<file path="src/rtl/adventure_ctrl.sv">
// adventure_ctrl: front-end sequencer for the room state machine.
// Turns level-held, debounced buttons into single-cycle move pulses (one
// move at a time), rejects multi-button presses, drives the room FSM's
// game reset, counts moves and latches the game result until restart.
//
// Ports:
//   clk                         system clock, rising edge
//   reset                       asynchronous, active-low reset
//   btn_n/btn_s/btn_e/btn_w     direction buttons (level, synchronous)
//   btn_restart                 restart button (level, synchronous)
//   room_win, room_die          result flags from the room FSM
//   mv_n/mv_s/mv_e/mv_w         one-cycle move pulses to the room FSM
//   game_rst                    active-high reset to the room FSM
//   move_cnt                    accepted move count, saturating
//   busy                        high in any state other than IDLE
//   game_over                   game finished, moves locked
//   result_win                  valid with game_over: 1 = win
//   cmd_reject                  one-cycle pulse on a rejected press
module adventure_ctrl #(
   parameter int RST_CYCLES    = 4,
   parameter int SETTLE_CYCLES = 2,
   parameter int CNT_W         = 8,
   parameter int MAX_MOVES     = 0
) (
   input  logic             clk,
   input  logic             reset,
   input  logic             btn_n,
   input  logic             btn_s,
   input  logic             btn_e,
   input  logic             btn_w,
   input  logic             btn_restart,
   input  logic             room_win,
   input  logic             room_die,
   output logic             mv_n,
   output logic             mv_s,
   output logic             mv_e,
   output logic             mv_w,
   output logic             game_rst,
   output logic [CNT_W-1:0] move_cnt,
   output logic             busy,
   output logic             game_over,
   output logic             result_win,
   output logic             cmd_reject
);

   localparam int CMAX = (RST_CYCLES > SETTLE_CYCLES) ? RST_CYCLES : SETTLE_CYCLES;
   localparam int TW   = $clog2(CMAX + 1);
   localparam logic [TW-1:0]    RST_LOAD    = TW'(RST_CYCLES - 1);
   localparam logic [TW-1:0]    SETTLE_LOAD = TW'(SETTLE_CYCLES - 1);
   localparam logic [CNT_W-1:0] MAX_V       = CNT_W'(MAX_MOVES);
   localparam logic             LIMITED     = (MAX_MOVES != 0);

   typedef enum logic [2:0] {
      RST_HOLD,
      IDLE,
      ISSUE,
      SETTLE,
      DONE
   } state_t;

   state_t           state, state_d;
   logic [TW-1:0]    tmr, tmr_d;
   logic [3:0]       dir_q;          // {n,s,e,w} history
   logic             rst_q;
   logic [3:0]       mv_q, mv_d;
   logic [CNT_W-1:0] move_cnt_d;
   logic             game_rst_d, busy_d, game_over_d, result_win_d, cmd_reject_d;

   logic [3:0] btn_dir;
   logic [3:0] press_dir;
   logic       press_rst;
   logic       multi_press;
   logic       single_press;

   assign btn_dir      = {btn_n, btn_s, btn_e, btn_w};
   assign press_dir    = btn_dir & ~dir_q;
   assign press_rst    = btn_restart & ~rst_q;
   // Clearing the lowest set bit leaves something only if two or more are set.
   assign multi_press  = |(press_dir & (press_dir - 4'd1));
   assign single_press = (press_dir != 4'd0) && !multi_press;

   assign {mv_n, mv_s, mv_e, mv_w} = mv_q;

   always_comb begin
      state_d      = state;
      tmr_d        = tmr;
      mv_d         = 4'd0;
      move_cnt_d   = move_cnt;
      game_over_d  = game_over;
      result_win_d = result_win;
      cmd_reject_d = 1'b0;

      if (press_rst) begin
         // Also reloads the hold timer when already in RST_HOLD.
         state_d      = RST_HOLD;
         tmr_d        = RST_LOAD;
         move_cnt_d   = '0;
         game_over_d  = 1'b0;
         result_win_d = 1'b0;
      end else begin
         case (state)
            RST_HOLD: begin
               if (tmr == '0) state_d = IDLE;
               else           tmr_d   = tmr - 1'b1;
            end
            IDLE: begin
               if (room_win || room_die) begin
                  state_d      = DONE;
                  game_over_d  = 1'b1;
                  result_win_d = room_win;
               end else if (single_press) begin
                  state_d    = ISSUE;
                  mv_d       = press_dir;
                  move_cnt_d = (move_cnt == '1) ? move_cnt : move_cnt + CNT_W'(1);
               end else if (multi_press) begin
                  cmd_reject_d = 1'b1;
               end
            end
            ISSUE: begin
               state_d = SETTLE;
               tmr_d   = SETTLE_LOAD;
            end
            SETTLE: begin
               if (tmr != '0) begin
                  tmr_d = tmr - 1'b1;
               end else if (room_win) begin
                  state_d      = DONE;
                  game_over_d  = 1'b1;
                  result_win_d = 1'b1;
               end else if (room_die || (LIMITED && move_cnt == MAX_V)) begin
                  state_d      = DONE;
                  game_over_d  = 1'b1;
                  result_win_d = 1'b0;
               end else begin
                  state_d = IDLE;
               end
            end
            DONE:    ;
            default: state_d = RST_HOLD;
         endcase
      end

      game_rst_d = (state_d == RST_HOLD);
      busy_d     = (state_d != IDLE);
   end

   always_ff @(posedge clk or negedge reset) begin
      if (!reset) begin
         state      <= RST_HOLD;
         tmr        <= RST_LOAD;
         dir_q      <= 4'hF;
         rst_q      <= 1'b1;
         mv_q       <= 4'd0;
         game_rst   <= 1'b1;
         move_cnt   <= '0;
         busy       <= 1'b1;
         game_over  <= 1'b0;
         result_win <= 1'b0;
         cmd_reject <= 1'b0;
      end else begin
         state      <= state_d;
         tmr        <= tmr_d;
         dir_q      <= btn_dir;
         rst_q      <= btn_restart;
         mv_q       <= mv_d;
         game_rst   <= game_rst_d;
         move_cnt   <= move_cnt_d;
         busy       <= busy_d;
         game_over  <= game_over_d;
         result_win <= result_win_d;
         cmd_reject <= cmd_reject_d;
      end
   end

endmodule

</file>
<file path="config.mk">
export PLATFORM = ihp-sg13g2
export DESIGN_NAME = adventure_ctrl
export DESIGN_NICKNAME = d
export VERILOG_FILES = /design/src/rtl/adventure_ctrl.sv
export SDC_FILE = /design/constraint.sdc
export NUM_CORES = 1
export LEC_CHECK = 0
export BUFFER_PORTS_ARGS = -buffer_cell sg13g2_buf_4
export CORE_ASPECT_RATIO = 0.9
export CORE_UTILIZATION = 55
export CTS_CLUSTER_SIZE = 8
export DETAILED_ROUTE_END_ITERATION = 10
export PLACE_DENSITY_LB_ADDON = 0.3
export SLEW_MARGIN = 0
export SYNTH_ARGS = -nofsm -noshare
export SYNTH_HDL_FRONTEND = slang
export SYNTH_SLANG_ARGS = --single-unit
</file>
<file path="constraint.sdc">
create_clock -name clk -period 1.4 [get_ports clk]
set_clock_uncertainty 0.1 [all_clocks]
set_input_delay 0.07 -clock clk [delete_from_list [all_inputs] [get_ports clk]]
set_output_delay 0.07 -clock clk [all_outputs]
set_load 0.05 [all_outputs]
</file>
* Yosys cells after proc, flatten, opt, wreduce, memory -nomap -nowiden
Cells that the tools add are included.
** Storage, ports and cells
- Register bits after elaboration :: 28
- Logic and storage cells :: 86
- Output and inout bits :: 17
- Bits of input ports :: 9
** Cells by class
- Reductions and logical operators :: 16
- $add $sub $neg :: 3
- Bitwise logic cells :: 5
- Equality and inequality tests :: 13
- Mux-type cells :: 38
** Operators with widths (number)
- two-way mux 8 bit :: 5
- two-way mux 3 bit :: 10
- two-way mux 4 bit :: 4
- two-way mux 1 bit :: 15
- case mux 3 bit (5 select lines) :: 1
- inequality test 3 bit (second input constant) :: 4
- zero test 3 bit :: 3
- case mux 3 bit (3 select lines) :: 1
- adder 8 x 1 -> 8 bit (second input constant) :: 1
- AND 4 bit :: 2
- == test 8 bit (second input constant) :: 1
- AND reduction 4 bit :: 2
- nonzero test 4 bit :: 2
- == test 3 x 2 -> 1 bit (second input constant) :: 2
- nonzero test 3 bit :: 2
- inequality test 2 bit (second input constant) :: 2
- inequality test 4 bit (second input constant) :: 1
- NOT 4 bit :: 1
- case mux 1 bit (2 select lines) :: 2
- nonzero test 2 bit :: 2
- OR reduction 4 bit :: 1
- subtractor 4 x 1 -> 4 bit (second input constant) :: 1
- == test 3 x 1 -> 1 bit (second input constant) :: 1
- == test 3 bit (second input constant) :: 1
- other kinds (8) :: 8

* Longest topological paths before layout
Gate-level depths: netlist of run 1.
- Word-level depth :: 12
- Depth in mapped cells :: 7

* Worst setup path after synthesis of run 1
No wires, ideal clock.
- Path type :: register to register
- Start :: register move_cnt[2]
- End :: register move_cnt[3]
- Data arrival time :: 1.109 ns
- Stages on the path, launching flop included :: 7
- Clock period less this slack :: 1.339 ns
- Path slack :: 0.061 ns
- Required time :: 1.170 ns
- Path buffers :: 0
- Setup time :: 0.130 ns
- Cell sequence :: dfrbpq_1 -> and4_1 -> and2_1 -> and2_1 -> a221oi_1 -> and3_1 -> nor3_1
** On the way
- Word-level cells in the longest chain between the ends :: 6
- Elaborated cells between the ends (all ways) :: 9
- Those cells by class :: add/sub: 1; eq/ne: 2; mux: 5; reduce/logical: 1
** Ends and longest elaborated chain
- start, declared :: line 39 : output logic [CNT_W-1:0] move_cnt,
- start signal, assigned :: line 167 : move_cnt <= move_cnt_d;
- adder 8 x 1 -> 8 bit :: line 114 : move_cnt_d = (move_cnt == '1) ? move_cnt : move_cnt + CNT_W'(1);
- two-way mux 8 bit :: line 114
- two-way mux 8 bit :: line 111 : end else if (single_press) begin
- two-way mux 8 bit :: line 107 : if (room_win || room_die) begin
- two-way mux 8 bit :: line 101 : case (state)
- two-way mux 8 bit :: line 93 : if (press_rst) begin
Several ways; a longest one is shown, not always the timed one. The select of a mux whose other input is x is not followed.
A chain may end at the register's enable or synchronous reset.

* Worst setup path after layout of run 1
- Start :: input btn_n
- End :: register game_rst
** On the way
- Word-level cells in the longest chain between the ends :: 11
- Elaborated cells between the ends (all ways) :: 12
- Those cells by class :: add/sub: 1; mux: 4; bitwise: 2; reduce/logical: 5
** Ends and longest elaborated chain
- start, declared :: line 27 : input logic btn_n,
- AND 4 bit (*) :: line 76 : assign press_dir = btn_dir & ~dir_q;
- subtractor 4 x 1 -> 4 bit :: line 79 : assign multi_press = |(press_dir & (press_dir - 4'd1));
- AND 4 bit :: line 79
- OR reduction 4 bit :: line 79
- zero test 1 bit :: line 80 : assign single_press = (press_dir != 4'd0) && !multi_press;
- logical AND 1 bit (*) :: line 80
- two-way mux 3 bit (*) :: line 111
- two-way mux 3 bit (*) :: line 107
- case mux 3 bit (5 select lines) (*) :: line 101
- two-way mux 3 bit (*) :: line 93
- net state_d[1] :: line 61 : state_t state, state_d;
- zero test 3 bit (*) :: line 143 : game_rst_d = (state_d == RST_HOLD);
- end signal, assigned :: line 166 : game_rst <= game_rst_d;
- end, declared :: line 38 : output logic game_rst,
The timed path passes the listed nets; every way through them passes the cells marked *.

==> results.py, run 1 <==
metrics = {
    "setup_path": {
        "rr_startpoint": "move_cnt[3]",
        "path_max_fanout": 6,
        "crit_arrival_ns": 1.36,
        "cp_slowest_cell": "dlygate4sd3_1",
        "reg2reg_depth": 7,
        "max_stage_delay_ns": 0.35,
        "r2r_end": "move_cnt[3]",
        "critPathKind": "in2reg",
        "path_cells": "dlygate4sd3_1, buf_4, nand2_2, and2_1, o21ai_1, buf_1, nand2_1, a21o_1, or3_1",
        "critPathCaptureType": "register",
        "critPathRequiredTime_ns": 1.38,
        "crit_path_start_kind": "input port",
        "regToRegSetupSlack_ns": 0.08,
    },
    "finish": {
        "seq_area_um2": 1370,
        "final_core_utilization_pct": 74.4,
        "n_fill_cell": 175,
        "area_delta_synth_final_pct": 27.4,
        "layout-drive-gt1-share_pct": 17.9,
        "final_area_um2": 3150,
        "multi_input_area_um2": 1020,
        "diodes": 0,
        "fin_nets": 212,
    },
    "sta": {
        "maxSlewViolCount": 0,
        "worst_pin_slew_ns": 0.224,
        "max_freq_ghz": 0.724,
        "setup_viol": 0,
        "holdWs_ns": 0.0303,
        "finalCritPeriodShare_pct": 98.7,
        "hold_viol_final": 0,
        "drv_fanout": 0,
        "period_minus_slack_ns": 1.38,
        "slew_headroom_pct": 91.1,
    },
    "floorplan": {
        "dieArea_um2": 10400,
        "die_h_um": 98.6,
        "start_util_pct": 58.4,
        "core_area_um2": 4240,
        "taps": 0,
        "fp-row-count": 16,
        "num_io_pins": 26,
        "die_w_um": 106,
    },
    "routing": {
        "routed_via_density": 6.35,
        "wl_metal2_um": 2560,
        "first_pass_iters": 4,
        "wl_metal4_um": 333,
        "vias": 1277,
        "detail_route.wl_per_cell_um": 23.4,
        "drc_errors": 0,
        "wl_metal3_um": 1810,
        "ant_nets": 0,
        "drtIter0Drc": 118,
        "wl_um": 4710,
    },
    "place": {
        "place_area_um2": 2900,
        "place_hpwl_um": 3480,
        "finalWeightedCongestion": 0.470,
        "portBuffers": 25,
    },
    "logic_synthesis": {
        "avgSynthCellArea_um2": 16.7,
        "synth.largest_area_cell": "dfrbpq_1",
        "synth_seq_area_share_pct": 55.4,
        "synthCells": 148,
        "synth_cell_types": 25,
        "yosys_warnings": 1,
        "synth_common_cells": "dfrbpq_1, a21oi_1, nand2_1, nor2_1, inv_1",
        "synth_most_common_cell": "dfrbpq_1",
        "synth_nets": 157,
        "synth_area_leaders": "dfrbpq_1, a21oi_1, a221oi_1, nand2_1, nor2_1",
        "yosysTopAreaCellShare_pct": 55.4,
        "synth_seq_cells": 28,
        "synth-main-ff-cell": "dfrbpq_1",
        "syn_area_um2": 2470,
    },
    "power_and_ir_drop": {
        "vdd_drop_max_mv": 5.26,
        "pwr-share-clk_pct": 14.3,
        "internal-power_mw": 1.55,
        "leakage_nw": 93.3,
        "seqPwrFrac_pct": 63.0,
        "netSwitchingFraction_pct": 24.3,
        "p_sw_uw": 497,
        "power.share.combinational_pct": 22.7,
        "powerDensity_nw_per_um2": 649,
    },
    "grt": {
        "grt_start_max_net_pins": 9,
        "grt_pass1_vias": 1201,
        "antenna_found_initial": 0,
        "grt_usage_pct": 6.73,
        "grt-ovfl-total": 0,
        "grt_busiest_layer": "Metal2",
        "grt_pass1_wl_um": 7470,
        "metal4_usage_pct": 0.522,
        "gr-usage-metal3_pct": 9.02,
        "gr-usage-metal2_pct": 18.7,
    },
    "cts": {
        "clk_pin_slew_ns": 0.05,
        "h-tree-depth": 2,
        "numCtsBuffers": 5,
        "cts-root-buf": "buf_4",
        "clock_sinks": 28,
        "clk_latency_ns": 0.20,
        "cts_buffer_depth": 2,
        "cts_tree": "built",
    },
    "job": {
        "maxCapViolCount": 0,
    },
    "worst_hold_path": {
        "hp-start": "room_die",
        "hold_depth": 4,
        "hp-class": "in2reg",
        "holdPathEnd": "result_win",
    },
    "outcome": {
        "status": "finished clean",
    },
}
==> through the flow <==
step | worst slack [ns] | total power [mW] | setup TNS (ns) | std cells
after floorplan | 0.0613 | 1.58 | 0 | 148
after global placement | 0.139 | 1.73 | 0 | 182
after detailed placement | 0.102 | 1.75 | 0 | 182
after CTS | 0.00729 | 2.05 | 0 | 195
after global routing | -0.0420 | 2.14 | -0.180 | 201
final | 0.0187 | 2.05 | 0 | 201
==> critical path, delay by kind of cell <==
family | cells | cell delay, ns
compound gates | 2 | 0.32
buf+inv | 3 | 0.57
simple gates | 4 | 0.40
==> final cells by class <==
cell class / instances / area share [%]
clock buffers: 5 / 2.30
inverters: 12 / 2.07
multi-input cells: 105 / 32.2
flip-flops and latches: 28 / 43.5
repair buffers: 51 / 19.9
==> per-layer routing <==
metal,vias up,share of wire [%]
Metal1,649,-
Metal2,561,54
Metal3,67,39
Metal4,0,7.1
Metal5,-,0
==> flip-flops by register name, indices dropped and copies added (netlist names) <==
register    count
rst_q           1
busy            1
state           3
game_over       1
game_rst        1
mv_q            4
tmr             3
cmd_reject      1
result_win      1
move_cnt        8
dir_q           4
==> repair_timing <==
action                                  in CTS  in global routing
endpoints found under the setup margin       0                  5
resized for setup                            0                  1
setup buffers                                0                  6
endpoints found under the hold margin       15                  0
hold buffers                                 8                  0
==> worst max-delay path by stage <==
| stage | slack, ns | endpoint | startpoint |
|---|---|---|---|
| floorplan | 0.06 | move_cnt[3] | move_cnt[2] |
| global placement | 0.14 | move_cnt[3] | dir_q[2] |
| detailed placement | 0.10 | move_cnt[3] | move_cnt[3] |
| CTS | 0.007 | move_cnt[3] | btn_e |
| global route | -0.04 | game_rst | btn_n |
| finish | 0.02 | game_rst | btn_n |
==> kinds of logic (layout without fill, tap and decap cells) <==
kind of cell           Yosys count  in the layout  synth area share [%]
XOR/XNOR                         3              3                  1.76
AO/OA/AOI/OAI                   34             34                  14.5
AND/OR/NAND/NOR                 68             68                  24.8
flip-flops                      28             28                  55.4
buffers and inverters           15             68                  3.52
==> power groups by stage <==
stage          registers, mW  clock network [mW]  logic (mW)
6_report                1.29               0.292       0.465
5_1_grt                 1.30               0.324       0.513
4_1_cts                 1.29               0.302       0.460
3_5_place_dp            1.31                   0       0.445
3_3_place_gp            1.30                   0       0.427
2_1_floorplan           1.34                   0       0.248
==> cell usage in the layout, fill, tap and decap left out, drive strengths merged, types with 4 or more instances in the layout <==
cell type	n
a221oi	7
a21oi	17
and2	9
dfrbpq	28
o21ai	7
dlygate4sd3	8
nand2b	7
nor2	13
buf	48
nor3	7
nand2	16
nand3	4
inv	12
Power figures use the tool's default switching activity.
==> run 2, diff against run 1 <==
--- a/config.mk
+++ b/config.mk
@@ -5,11 +5,11 @@
 export SDC_FILE = /design/constraint.sdc
 export NUM_CORES = 1
 export LEC_CHECK = 0
-export BUFFER_PORTS_ARGS = -buffer_cell sg13g2_buf_4
 export CORE_ASPECT_RATIO = 0.9
 export CORE_UTILIZATION = 55
 export CTS_CLUSTER_SIZE = 8
 export DETAILED_ROUTE_END_ITERATION = 10
+export DONT_BUFFER_PORTS = 1
 export PLACE_DENSITY_LB_ADDON = 0.3
 export SLEW_MARGIN = 0
 export SYNTH_ARGS = -nofsm -noshare
==> constraint.sdc (replaced) <==
create_clock -name clk -period 1.5 [get_ports clk]
set_clock_uncertainty 0.1 [all_clocks]
set_input_delay 0.075 -clock clk [delete_from_list [all_inputs] [get_ports clk]]
set_output_delay 0.075 -clock clk [all_outputs]
set_load 0.05 [all_outputs]
==> run 2 against run 1 <==
Effect of this change:
- cell area shrank 12%
- sequential power shrank 3%
- combinational power shrank 32%
- largest cell class unchanged
- non-clock buffer count shrank 27
- register-to-register slack gained 0.15 ns
- global-route usage shrank 0.29 points
- sequential share of layout area grew 5.9 points
- worst setup slack gained 0.16 ns
==> results.py, run 2 (same netlist as run 1, synthesis figures left out) <==
metrics = {
    "setup_path": {
        "crit_arrival_ns": 1.30,
        "max_stage_delay_ns": 0.38,
        "cp_slowest_cell": "dlygate4sd3_1",
        "regToRegSetupSlack_ns": 0.23,
        "crit_path_start_kind": "input port",
        "path_cells": "dlygate4sd3_1, nand2_2, nor2_1, o21ai_1, a221oi_1, buf_2, and3_1, nor3_1",
        "path_max_fanout": 6,
        "critPathRequiredTime_ns": 1.48,
        "critPathKind": "in2reg",
        "critPathCaptureType": "register",
    },
    "worst_hold_path": {
        "hp-class": "in2reg",
    },
    "grt": {
        "grt-ovfl-total": 0,
        "grt_pass1_vias": 1156,
        "grt_start_max_net_pins": 29,
        "grt_pass1_wl_um": 7280,
        "grt_usage_pct": 6.45,
        "antenna_found_initial": 0,
    },
    "finish": {
        "regMostFlops": "move_cnt",
        "layout_commonest_cell": "dfrbpq_1",
        "n_fill_cell": 219,
        "area_delta_synth_final_pct": 12.1,
        "multi_input_area_um2": 1020,
        "final_area_um2": 2770,
        "layout-drive-gt1-share_pct": 5.75,
        "seq_area_um2": 1370,
        "diodes": 0,
        "largestRegisters": "move_cnt (8), dir_q (4), mv_q (4)",
        "largest_reg_flops": 8,
        "final_cells": 174,
        "fin_nets": 185,
        "layout_common_cells": "dfrbpq_1, a21oi_1, buf_1, nor2_1, nand2_1",
    },
    "routing": {
        "first_pass_iters": 4,
        "drc_errors": 0,
        "ant_nets": 0,
        "detail_route.wl_per_cell_um": 25.5,
        "routed_via_density": 6.48,
        "drtIter0Drc": 108,
        "vias": 1127,
        "wl_um": 4440,
    },
    "sta": {
        "drv_fanout": 0,
        "slew_headroom_pct": 88.8,
        "setup_viol": 0,
        "hold_viol_final": 0,
        "max_freq_ghz": 0.755,
        "period_minus_slack_ns": 1.32,
        "rsz0062_at_grt": "no",
        "worst_pin_slew_ns": 0.280,
        "finalCritPeriodShare_pct": 88.3,
        "setup-tns-final_ns": 0,
        "maxSlewViolCount": 0,
    },
    "cts": {
        "clk_pin_slew_ns": 0.05,
        "numCtsBuffers": 5,
        "clock_sinks": 28,
        "cts_buffer_depth": 2,
        "clk_latency_ns": 0.20,
        "cts-root-buf": "buf_4",
        "h-tree-depth": 2,
        "post_cts_resized": 0,
        "cts_tree": "built",
    },
    "power_and_ir_drop": {
        "powerDensity_nw_per_um2": 661,
        "p_total_mw": 1.84,
        "leakage_nw": 103,
        "vdd_drop_max_mv": 4.09,
    },
    "place": {
        "place_hpwl_um": 3110,
        "finalWeightedCongestion": 0.462,
        "post-place-cells": 155,
        "place_area_um2": 2530,
        "portBuffers": 0,
    },
    "floorplan": {
        "fp-row-count": 16,
        "core_area_um2": 4240,
        "taps": 0,
        "die_h_um": 98.6,
        "start_util_pct": 58.4,
        "num_io_pins": 26,
        "die_w_um": 106,
        "dieArea_um2": 10400,
    },
    "outcome": {
        "status": "finished clean",
    },
    "job": {
        "maxCapViolCount": 0,
    },
}
==> run 2: changes by cell type in the layout (fill, tap and decap cells not counted), sizes merged <==
cell / previous run / this run
buf: 48 / 21
==> run 2: through the flow <==
stage | worst slack, ns | util [%] | hold WS, ns
global placement | 0.176 | 59.6 | 0.0287
finish | 0.175 | 65.5 | 0.0324
floorplan | 0.161 | - | 0.0258
CTS | 0.0970 | 64.4 | 0.00879
detailed placement | 0.157 | 59.6 | 0.0277
global route | 0.0841 | 65.5 | 0.0403
==> run 2: timing repair <==
item,CTS,global route
endpoints found under the setup margin,0,3
hold buffers,8,0
setup buffers,0,1
hold endpoints to repair,42,0
==> run 2: final timing paths <==
kind | start | endpoint | depth (start not counted)
max reg2reg | state[2] | move_cnt[5] | 6
min reg2reg | tmr[2] | tmr[2] | 2
min in group asynchronous | reset | rst_q | 3
min | btn_restart | result_win | 2
max in group asynchronous | reset | move_cnt[1] | 3
max | btn_n | move_cnt[3] | 8
==> run 2: cell type report <==
cell class,count,share of cell area [%]
timing repair buffer,24,8.96
sequential,28,49.4
multi-input combinational,105,36.6
inverter,12,2.35
clock buffer,5,2.62
==> run 2: report_power, final <==
part / switching [mW] / internal [mW]
clock: 0.152 / 0.123
combinational: 0.199 / 0.115
sequential: 0.0966 / 1.15
==> run 2: metal layers <==
layer / wire length [µm] / up-vias / GRT usage (%)
Metal3: 1860 / 16 / 9.34
Metal2: 2510 / 523 / 17.5
Metal5: 0 / - / 0
Metal1: - / 588 / -
Metal4: 72 / 0 / 0
==> run 2: critical path: cells and delay by family <==
family / cells / cell delay [ns]
AOI/OAI and AO/OA: 2 / 0.31
and+or+nand+nor: 4 / 0.40
buffers and inverters: 2 / 0.52
==> run 3, diff against run 2 <==
--- a/config.mk
+++ b/config.mk
@@ -5,8 +5,11 @@
 export SDC_FILE = /design/constraint.sdc
 export NUM_CORES = 1
 export LEC_CHECK = 0
+export CAP_MARGIN = 20
+export CELL_PAD_IN_SITES_DETAIL_PLACEMENT = 2
+export CELL_PAD_IN_SITES_GLOBAL_PLACEMENT = 2
 export CORE_ASPECT_RATIO = 0.9
-export CORE_UTILIZATION = 55
+export CORE_UTILIZATION = 40
 export CTS_CLUSTER_SIZE = 8
 export DETAILED_ROUTE_END_ITERATION = 10
 export DONT_BUFFER_PORTS = 1
==> run 3 against run 2 <==
Effect of this change:
- sequential cell count stayed put
- die area is 24% higher
- first-iteration DRC count is 53% lower
- via count is 0.80% lower
- cell area stayed put
- sequential power hardly changed
- routed wire length is 18% higher
- critical endpoint is now move_cnt[5]
- sequential share of layout area stayed put
- total power is 1.0% higher
- final cell count stayed put
- core utilization is 19 points lower
- global-route usage is 0.65 points lower
==> results.py, run 3 (same netlist as run 1, synthesis figures left out) <==
metrics = {
    "routing": {
        "detail_route.wl_per_cell_um": 30.3,
        "wl_um": 5260,
        "ant_nets": 0,
        "drc_errors": 0,
        "first_pass_iters": 3,
        "routed_via_density": 6.43,
        "drtIter0Drc": 51,
        "vias": 1118,
    },
    "finish": {
        "layout_common_cells": "dfrbpq_1, a21oi_1, buf_1, nor2_1, nand2_1",
        "seq_area_um2": 1370,
        "multi_input_area_um2": 1020,
        "layout_commonest_cell": "dfrbpq_1",
        "regMostFlops": "move_cnt",
        "largestRegisters": "move_cnt (8), dir_q (4), mv_q (4)",
        "diodes": 0,
        "fin_nets": 185,
        "n_fill_cell": 388,
        "area_delta_synth_final_pct": 12.1,
        "layout-drive-gt1-share_pct": 5.75,
        "largest_reg_flops": 8,
    },
    "cts": {
        "cts_tree": "built",
        "clock_sinks": 28,
        "h-tree-depth": 2,
        "clk_latency_ns": 0.20,
        "numCtsBuffers": 5,
        "clk_pin_slew_ns": 0.05,
        "cts_buffer_depth": 2,
        "cts-root-buf": "buf_4",
    },
    "power_and_ir_drop": {
        "p_total_mw": 1.85,
        "leakage_nw": 205,
        "powerDensity_nw_per_um2": 668,
        "vdd_drop_max_mv": 3.77,
    },
    "place": {
        "place_ws_ns": 0.0926,
        "portBuffers": 0,
        "finalWeightedCongestion": 0.478,
        "place_hpwl_um": 3820,
    },
    "setup_path": {
        "crit_arrival_ns": 1.32,
        "crit_path_start_kind": "input port",
        "reg2reg_depth": 6,
        "critPathRequiredTime_ns": 1.46,
        "critPathKind": "in2reg",
        "regToRegSetupSlack_ns": 0.16,
        "rr_startpoint": "state[2]",
        "r2r_end": "move_cnt[5]",
        "path_max_fanout": 8,
        "critPathCaptureType": "register",
    },
    "sta": {
        "fin_ws_ns": 0.142,
        "worst_pin_slew_ns": 0.298,
        "hold_viol_final": 0,
        "finalCritPeriodShare_pct": 90.6,
        "period_minus_slack_ns": 1.36,
        "setup-tns-final_ns": 0,
        "slew_headroom_pct": 88.1,
        "setup_viol": 0,
        "maxSlewViolCount": 0,
        "holdWs_ns": 0.0195,
        "rsz0062_at_grt": "no",
        "max_freq_ghz": 0.736,
        "drv_fanout": 0,
    },
    "grt": {
        "grt_pass1_vias": 1205,
        "grt_start_max_net_pins": 29,
        "grt-ovfl-total": 0,
        "grt_pass1_wl_um": 8300,
        "antenna_found_initial": 0,
        "grt_usage_pct": 5.79,
    },
    "worst_hold_path": {
        "holdPathEnd": "result_win",
        "hp-start": "btn_restart",
        "hp-class": "in2reg",
        "hold_depth": 2,
    },
    "job": {
        "maxCapViolCount": 0,
    },
    "floorplan": {
        "taps": 0,
        "num_io_pins": 26,
        "die_w_um": 118,
        "start_util_pct": 41.7,
        "dieArea_um2": 12900,
        "fp-row-count": 19,
        "core_area_um2": 5930,
        "die_h_um": 110,
    },
    "outcome": {
        "status": "finished clean",
    },
}
## run 3: how the worst max path moves through the flow
stage | from | to
after floorplan | move_cnt[2] | move_cnt[3]
after global placement | dir_q[1] | move_cnt[3]
after detailed placement | dir_q[2] | move_cnt[3]
after CTS | btn_e | move_cnt[3]
after global routing | state[2] | game_rst
final | btn_e | move_cnt[5]
## run 3: per-stage QoR
step                      instances  cell area, µm²  util (%)
after floorplan                 148            2470         -
after global placement          156            2530      42.7
after detailed placement        156            2530      42.7
after CTS                       169            2740      46.1
after global routing            174            2770      46.8
final                           174            2770      46.8
## run 3: power breakdown
group	internal [mW]	total [mW]	switching (mW)
logic	0.115	0.331	0.216
registers	1.15	1.24	0.0953
clock network	0.124	0.279	0.155
## run 3: final cells by class
cell class / count / share of cell area, %
sequential: 28 / 49.4
multi-input combinational: 105 / 36.6
timing repair buffer: 24 / 8.96
clock buffer: 5 / 2.62
inverter: 12 / 2.35
## run 3: repair_timing
action | 4_1_cts | 5_1_grt
endpoints found under the setup margin | 0 | 3
hold endpoints to repair | 43 | 0
setup buffers | 0 | 1
hold buffers | 8 | 0
gates resized for setup | 0 | 0
## run 3: critical path: stages
cell and delay [ns]:
dlygate4sd3_1 0.40, nand2_2 0.09, xor2_1 0.12, nand3_1 0.16, a21oi_2 0.21, and3_1 0.18
a221oi_1 0.08
## run 3: per-layer routing
| layer | GRT usage, % | routed length [µm] | up-vias |
|---|---|---|---|
| Metal5 | 0 | 0 | - |
| Metal4 | 0 | 22 | 0 |
| Metal3 | 7.89 | 2090 | 4 |
| Metal2 | 16.3 | 3150 | 521 |
| Metal1 | - | - | 593 |
